## src/rtl/line_streamer.sv

```systemverilog
// ----------------------------------------------------------------------------
// line_streamer
// Packs a pixel-serial stream (one image pixel plus NUM_TEMPLATES template
// pixels per handshake) into LINE_SIZE-wide lines for the Top correlator.
// Each completed line is presented on registered outputs together with a
// one-cycle line_valid strobe. A frame is NUM_OF_LINES lines. It opens with a
// one-cycle acc_clear pulse and closes with a one-cycle frame_done pulse.
//
// Ports
//   clk_i          clock, rising edge
//   reset_i        synchronous, active-high reset
//   start_i        begin a frame (only looked at while idle)
//   pix_valid_i    I_pix_i / T_pix_i carry a pixel
//   pix_ready_o    pixel is accepted this cycle when pix_valid_i is high
//   I_pix_i        image pixel
//   T_pix_i        template pixels of the same column, template t at
//                  bits [t*PIXEL_SIZE +: PIXEL_SIZE]
//   I_in_line_o    assembled image line, column j at [j*PIXEL_SIZE +: PIXEL_SIZE]
//   T_in_line_o    assembled template lines, column j / template t at
//                  [(j*NUM_TEMPLATES+t)*PIXEL_SIZE +: PIXEL_SIZE]
//   line_valid_o   one-cycle strobe: line outputs hold a new line
//   line_idx_o     index of the line on the outputs
//   acc_clear_o    one-cycle pulse clearing the Top accumulators
//   frame_done_o   one-cycle pulse in the cycle after the last line strobe
// ----------------------------------------------------------------------------
module line_streamer #(
    parameter int PIXEL_SIZE    = 8,
    parameter int LINE_SIZE     = 64,
    parameter int NUM_TEMPLATES = 1,
    parameter int NUM_OF_LINES  = 64,
    localparam int LIDX_W = (NUM_OF_LINES > 1) ? $clog2(NUM_OF_LINES) : 1,
    localparam int TPIX_W = NUM_TEMPLATES * PIXEL_SIZE,
    localparam int ILINE_W = LINE_SIZE * PIXEL_SIZE,
    localparam int TLINE_W = LINE_SIZE * TPIX_W
) (
    input  logic               clk_i,
    input  logic               reset_i,
    input  logic               start_i,
    input  logic               pix_valid_i,
    output logic               pix_ready_o,
    input  logic [PIXEL_SIZE-1:0] I_pix_i,
    input  logic [TPIX_W-1:0]  T_pix_i,
    output logic [ILINE_W-1:0] I_in_line_o,
    output logic [TLINE_W-1:0] T_in_line_o,
    output logic               line_valid_o,
    output logic [LIDX_W-1:0]  line_idx_o,
    output logic               acc_clear_o,
    output logic               frame_done_o
);

    localparam int COL_W = (LINE_SIZE > 1) ? $clog2(LINE_SIZE) : 1;

    typedef enum logic [1:0] {
        IDLE,
        CLEAR,
        FILL,
        DONE
    } state_t;

    state_t             state_q, state_d;
    logic [COL_W-1:0]   col_q, col_d;
    logic [LIDX_W-1:0]  line_q, line_d;

    logic [ILINE_W-1:0] iBuf_q;
    logic [TLINE_W-1:0] tBuf_q;
    logic [ILINE_W-1:0] iLine_q;
    logic [TLINE_W-1:0] tLine_q;
    logic [LIDX_W-1:0]  lineIdx_q;
    logic               lineValid_q;
    logic               frameDone_q;

    logic               accept;
    logic               lastCol;
    logic               lastLine;
    logic               lineLoad;
    logic [ILINE_W-1:0] iLineNext;
    logic [TLINE_W-1:0] tLineNext;

    assign accept   = pix_valid_i && pix_ready_o;
    assign lastCol  = (col_q == COL_W'(LINE_SIZE - 1));
    assign lastLine = (line_q == LIDX_W'(NUM_OF_LINES - 1));
    assign lineLoad = accept && lastCol;

    // State and counter registers.
    always_ff @(posedge clk_i) begin
        if (reset_i) begin
            state_q <= IDLE;
            col_q   <= '0;
            line_q  <= '0;
        end else begin
            state_q <= state_d;
            col_q   <= col_d;
            line_q  <= line_d;
        end
    end

    // Next-state logic. The counters only move on an accepted pixel, so
    // pix_valid gaps in FILL simply hold everything.
    always_comb begin
        state_d     = state_q;
        col_d       = col_q;
        line_d      = line_q;
        pix_ready_o = 1'b0;
        acc_clear_o = 1'b0;
        unique case (state_q)
            IDLE: begin
                if (start_i) begin
                    state_d = CLEAR;
                end
            end
            CLEAR: begin
                acc_clear_o = 1'b1;
                col_d       = '0;
                line_d      = '0;
                state_d     = FILL;
            end
            FILL: begin
                pix_ready_o = 1'b1;
                if (accept) begin
                    if (lastCol) begin
                        col_d = '0;
                        if (lastLine) begin
                            line_d  = '0;
                            state_d = DONE;
                        end else begin
                            line_d = line_q + 1'b1;
                        end
                    end else begin
                        col_d = col_q + 1'b1;
                    end
                end
            end
            DONE: begin
                state_d = IDLE;
            end
            default: begin
                state_d = IDLE;
            end
        endcase
    end

    // The final column bypasses the fill buffer so the line can be loaded on
    // the same edge that accepts its last pixel.
    always_comb begin
        iLineNext = iBuf_q;
        tLineNext = tBuf_q;
        iLineNext[(LINE_SIZE - 1) * PIXEL_SIZE +: PIXEL_SIZE] = I_pix_i;
        tLineNext[(LINE_SIZE - 1) * TPIX_W +: TPIX_W]         = T_pix_i;
    end

    // Fill buffer and presented-line registers are separate, so pixels of
    // the next line never disturb the line Top is looking at. frame_done is
    // delayed one cycle past DONE so it never overlaps the final line strobe.
    always_ff @(posedge clk_i) begin
        if (reset_i) begin
            iBuf_q      <= '0;
            tBuf_q      <= '0;
            iLine_q     <= '0;
            tLine_q     <= '0;
            lineIdx_q   <= '0;
            lineValid_q <= 1'b0;
            frameDone_q <= 1'b0;
        end else begin
            if (accept) begin
                iBuf_q[col_q * PIXEL_SIZE +: PIXEL_SIZE] <= I_pix_i;
                tBuf_q[col_q * TPIX_W +: TPIX_W]         <= T_pix_i;
            end
            if (lineLoad) begin
                iLine_q   <= iLineNext;
                tLine_q   <= tLineNext;
                lineIdx_q <= line_q;
            end
            lineValid_q <= lineLoad;
            frameDone_q <= (state_q == DONE);
        end
    end

    assign I_in_line_o  = iLine_q;
    assign T_in_line_o  = tLine_q;
    assign line_idx_o   = lineIdx_q;
    assign line_valid_o = lineValid_q;
    assign frame_done_o = frameDone_q;

endmodule

```

## config.mk

```make
export PLATFORM = ihp-sg13g2
export DESIGN_NAME = line_streamer
export DESIGN_NICKNAME = d
export VERILOG_FILES = /design/src/rtl/line_streamer.sv
export SDC_FILE = /design/constraint.sdc
export NUM_CORES = 2
export LEC_CHECK = 0
export BUFFER_PORTS_ARGS = -buffer_cell sg13g2_buf_2
export CAP_MARGIN = 20
export CORE_MARGIN = 20
export CORE_UTILIZATION = 31
export CTS_CLUSTER_DIAMETER = 120
export DETAILED_ROUTE_END_ITERATION = 8
export PLACE_DENSITY = 0.47
export SLEW_MARGIN = 25
export SYNTH_ARGS = -nofsm -noshare
export SYNTH_HDL_FRONTEND = slang
export SYNTH_SLANG_ARGS = --single-unit
```

## constraint.sdc

```tcl
create_clock -name clk_i -period 1.95 [get_ports clk_i]
set_input_delay 0.39 -clock clk_i [delete_from_list [all_inputs] [get_ports clk_i]]
set_output_delay 0.39 -clock clk_i [all_outputs]
set_load 0.02 [all_outputs]
```

==> run_results.csv <==
group,metric,value,unit
drt,metal2_length,268.7,mm
run,max_cap_viol_count,0,
synthesis,syn_inst,9210,
power,peakVddDrop,20.41,mV
placed_design,dp_hpwl,448.8,mm
worst_setup_path,crit_path_max_fanout,8,
synthesis,ys_ff_latch,2054,
synthesis,yosysTopAreaCell,"dfrbpq_1",
synthesis,syn_area,165400,um^2
sta,drv_fanout,6,
global_routing,grt_use_total,0.1139,
drt,drt.antenna.violating_nets,0,
clocking,cts_tree,"done",
global_routing,antenna_found_initial,24,
final_layout,drive_above_1_share,0.1692,
floorplan,die_w,770.4,um
sta,rsz0062_at_grt,"false",
synthesis,yosysSeqAreaShare,0.6084,
status,violations,"max-fanout violations",
sta,max_freq,531.5,MHz
drt,vias,76290,
drt,route.metal4.wl,13.89,mm
sta,relSlewSlack,0.7313,
power,report.power.total,0.1027,W
clocking,cts_buffer_depth,4,
final_layout,syn_to_final_growth,30.50,%
drt,drc,0,
global_routing,grt_pass1_wl,743.5,mm
floorplan,dieArea,593600,um^2
final_layout,fin_cells,13480,
global_routing,grt_max_degree,17,
floorplan,core_area,529900,um^2
clocking,cts_buffers,329,
status,run_status,"finished, violations left",
clocking,ctsRootBufferMaster,"buf_16",
final_layout,finalNetCount,13430,
floorplan,io_pins,1054,
worst_setup_path,critPathCaptureType,"flip-flop",
clocking,clkTransAtPathRegs,0.03,ns
placed_design,dpl-instance-area,197800,um^2
sta,setup_viol,0,
floorplan,num_rows,192,
synthesis,synth.distinct_cells,31,
clocking,htreeDepth,6,
hold_path,hold_class,"input port to flip-flop",
global_routing,grt-ovfl-total,0,
worst_setup_path,critPathKind,"input port to flip-flop",
floorplan,taps,0,
sta,period_minus_slack,1.882,ns
drt,drt_iter0_drc,4307,
power,p_per_area,476.0,nW/um^2
sta,tightest_slew,0.6737,ns
drt,wl_metal3,262.6,mm
synthesis,synthFlopType,"dfrbpq_1",
placed_design,dpl.cell_count,13070,
worst_setup_path,reg2reg_setup_slack,0.12,ns
worst_setup_path,arrival,2.23,ns
clocking,cts.sinks,2054,
power,power_leakage,20810,nW
sta,slew_violations,0,
final_layout,design_area,215800,um^2
floorplan,start_util,0.3121,
drt,wl_per_cell,40.44,um
placed_design,gp_congestion,0.5738,
synthesis,yosys_warnings,1,
synthesis,avgSynthCellArea,17.96,um^2
sta,hold_violations,0,
floorplan,die_h,770.4,um
placed_design,io_buffers,1053,
drt,drtPass1Iterations,5,
worst_setup_path,worstSetupStartpointType,"input port",
drt,viasPerCell,5.658,
drt,detail_route.wirelength,545.3,mm
sta,min_period_over_period,0.9649,
worst_setup_path,worstPathRequired,2.30,ns
global_routing,grt_pass1_vias,79380,
synthesis,synth_area_leaders,"dfrbpq_1 61%, nand2_1 12%, a21oi_1 9.8%",
sta,fin_worst_skew,0.02121,ns
synthesis,synth_top_area_frac,0.6084,
clocking,clock_latency,0.50,ns
worst max-delay path, cell delays in order:
cell	delay [ns]
dlygate4sd3_1	0.40
buf_2	0.18
inv_1	0.20
a21oi_1	0.33
buf_1	0.20
buf_2	0.24
nand4_1	0.19
a21oi_1	0.09
through the flow:
stage | setup WS [ns] | hold slack, ns | util | TNS, ns
global placement | -0.1793 | 0.2784 | 0.3731 | -1.129
global route | 0.002664 | 0.05858 | 0.4073 | 0
finish | 0.06837 | 0.1775 | 0.4073 | 0
detailed placement | -0.5209 | 0.2850 | 0.3733 | -97.70
CTS | 0.01254 | 0.03088 | 0.4070 | 0
floorplan | 0.5083 | 0.2711 | - | 0
cells in the mapped netlist (4+ instances only):
master and number:
a22oi_1 16, nor2_1 47, buf_2 292, or2_1 13, inv_1 23, nor3_1 41
nand3b_1 93, nor2b_1 215, mux2_1 204, o21ai_1 392, nand3_1 300, or3_1 11
buf_1 353, dfrbpq_1 2054, and2_1 5, nand2_1 2776, a21oi_1 1779, buf_16 4
nor3_2 4, nor4_1 33, or4_1 31, nor4_2 10, nand2b_1 9, buf_8 78
buf_4 273, xnor2_1 4, nand4_1 146
final timing paths:
check                                 start  cells after the start                to
worst max-delay path             I_pix_i[0]                      8        iBuf_q[96]
worst min-delay path                start_i                      3        state_q[0]
worst max register to register     col_q[3]                     11  T_in_line_o[373]
worst min register to register  iBuf_q[301]                      2  I_in_line_o[301]
flip-flops by register name, indices dropped and copies added (netlist names):
| register | cells |
|---|---|
| state_q | 2 |
| tBuf_q | 504 |
| col_q | 6 |
| iBuf_q | 504 |
| T_in_line_o | 512 |
| frame_done_o | 1 |
| line_idx_o | 6 |
| line_q | 6 |
| line_valid_o | 1 |
| I_in_line_o | 512 |
cells in the final DEF (no fill, tap or decap), types with 146 or more instances in the layout:
| cell type | Yosys | layout |
|---|---|---|
| a21oi_1 | 1779 | 1777 |
| buf_1 | 353 | 960 |
| buf_16 | 4 | 408 |
| buf_2 | 292 | 1360 |
| buf_4 | 273 | 276 |
| buf_8 | 78 | 201 |
| dfrbpq_1 | 2054 | 2054 |
| mux2_1 | 204 | 201 |
| nand2_1 | 2776 | 2773 |
| nand3_1 | 300 | 300 |
| nand4_1 | 146 | 146 |
| nor2b_1 | 215 | 214 |
| o21ai_1 | 392 | 392 |
| tiehi | 1 | 2054 |
metal layers:
metal / part of all wire / up-vias / GRT usage
Metal1: - / 38840 / -
Metal2: 0.49 / 35980 / 0.2580
Metal3: 0.48 / 1452 / 0.1991
Metal4: 0.025 / 22 / 0.003481
Metal5: 0.00018 / - / 0
report_power, final:
part | internal (W) | switching, W
clock network | 0.0291 | 0.0144
logic | 0.000393 | 0.00166
registers | 0.0571 | 0.00000729
final cells by class:
class / instances / area (um^2)
clock inverter: 8 / 50.80
timing repair buffer: 2814 / 28820
clock buffer: 392 / 17760
sequential: 2054 / 100600
tie: 2054 / 14910
inverter: 24 / 132.5
antenna: 7 / 38.10
multi-input combinational: 6131 / 53510
fill: 32680 / 314000
repair_timing:
action,in CTS,in global routing
setup buffers,0,2
hold buffers,1,0
gates resized for setup,10,26
pin swaps,0,3
hold endpoints to repair,1,0
setup endpoints to repair,128,176
cell families (layout without fill, tap and decap cells):
group	after synthesis	in the layout	share of synthesized area
AND/OR/NAND/NOR	3735	3735	0.1801
flip-flops	2054	2054	0.6084
multiplexers	204	204	0.02238
other	1	2061	0.00004388
AO/OA/AOI/OAI	2188	2188	0.1202
buffers and inverters	1024	3238	0.06849
XOR/XNOR	4	4	0.0003510
Note: power is estimated with default switching activity, not from simulation.
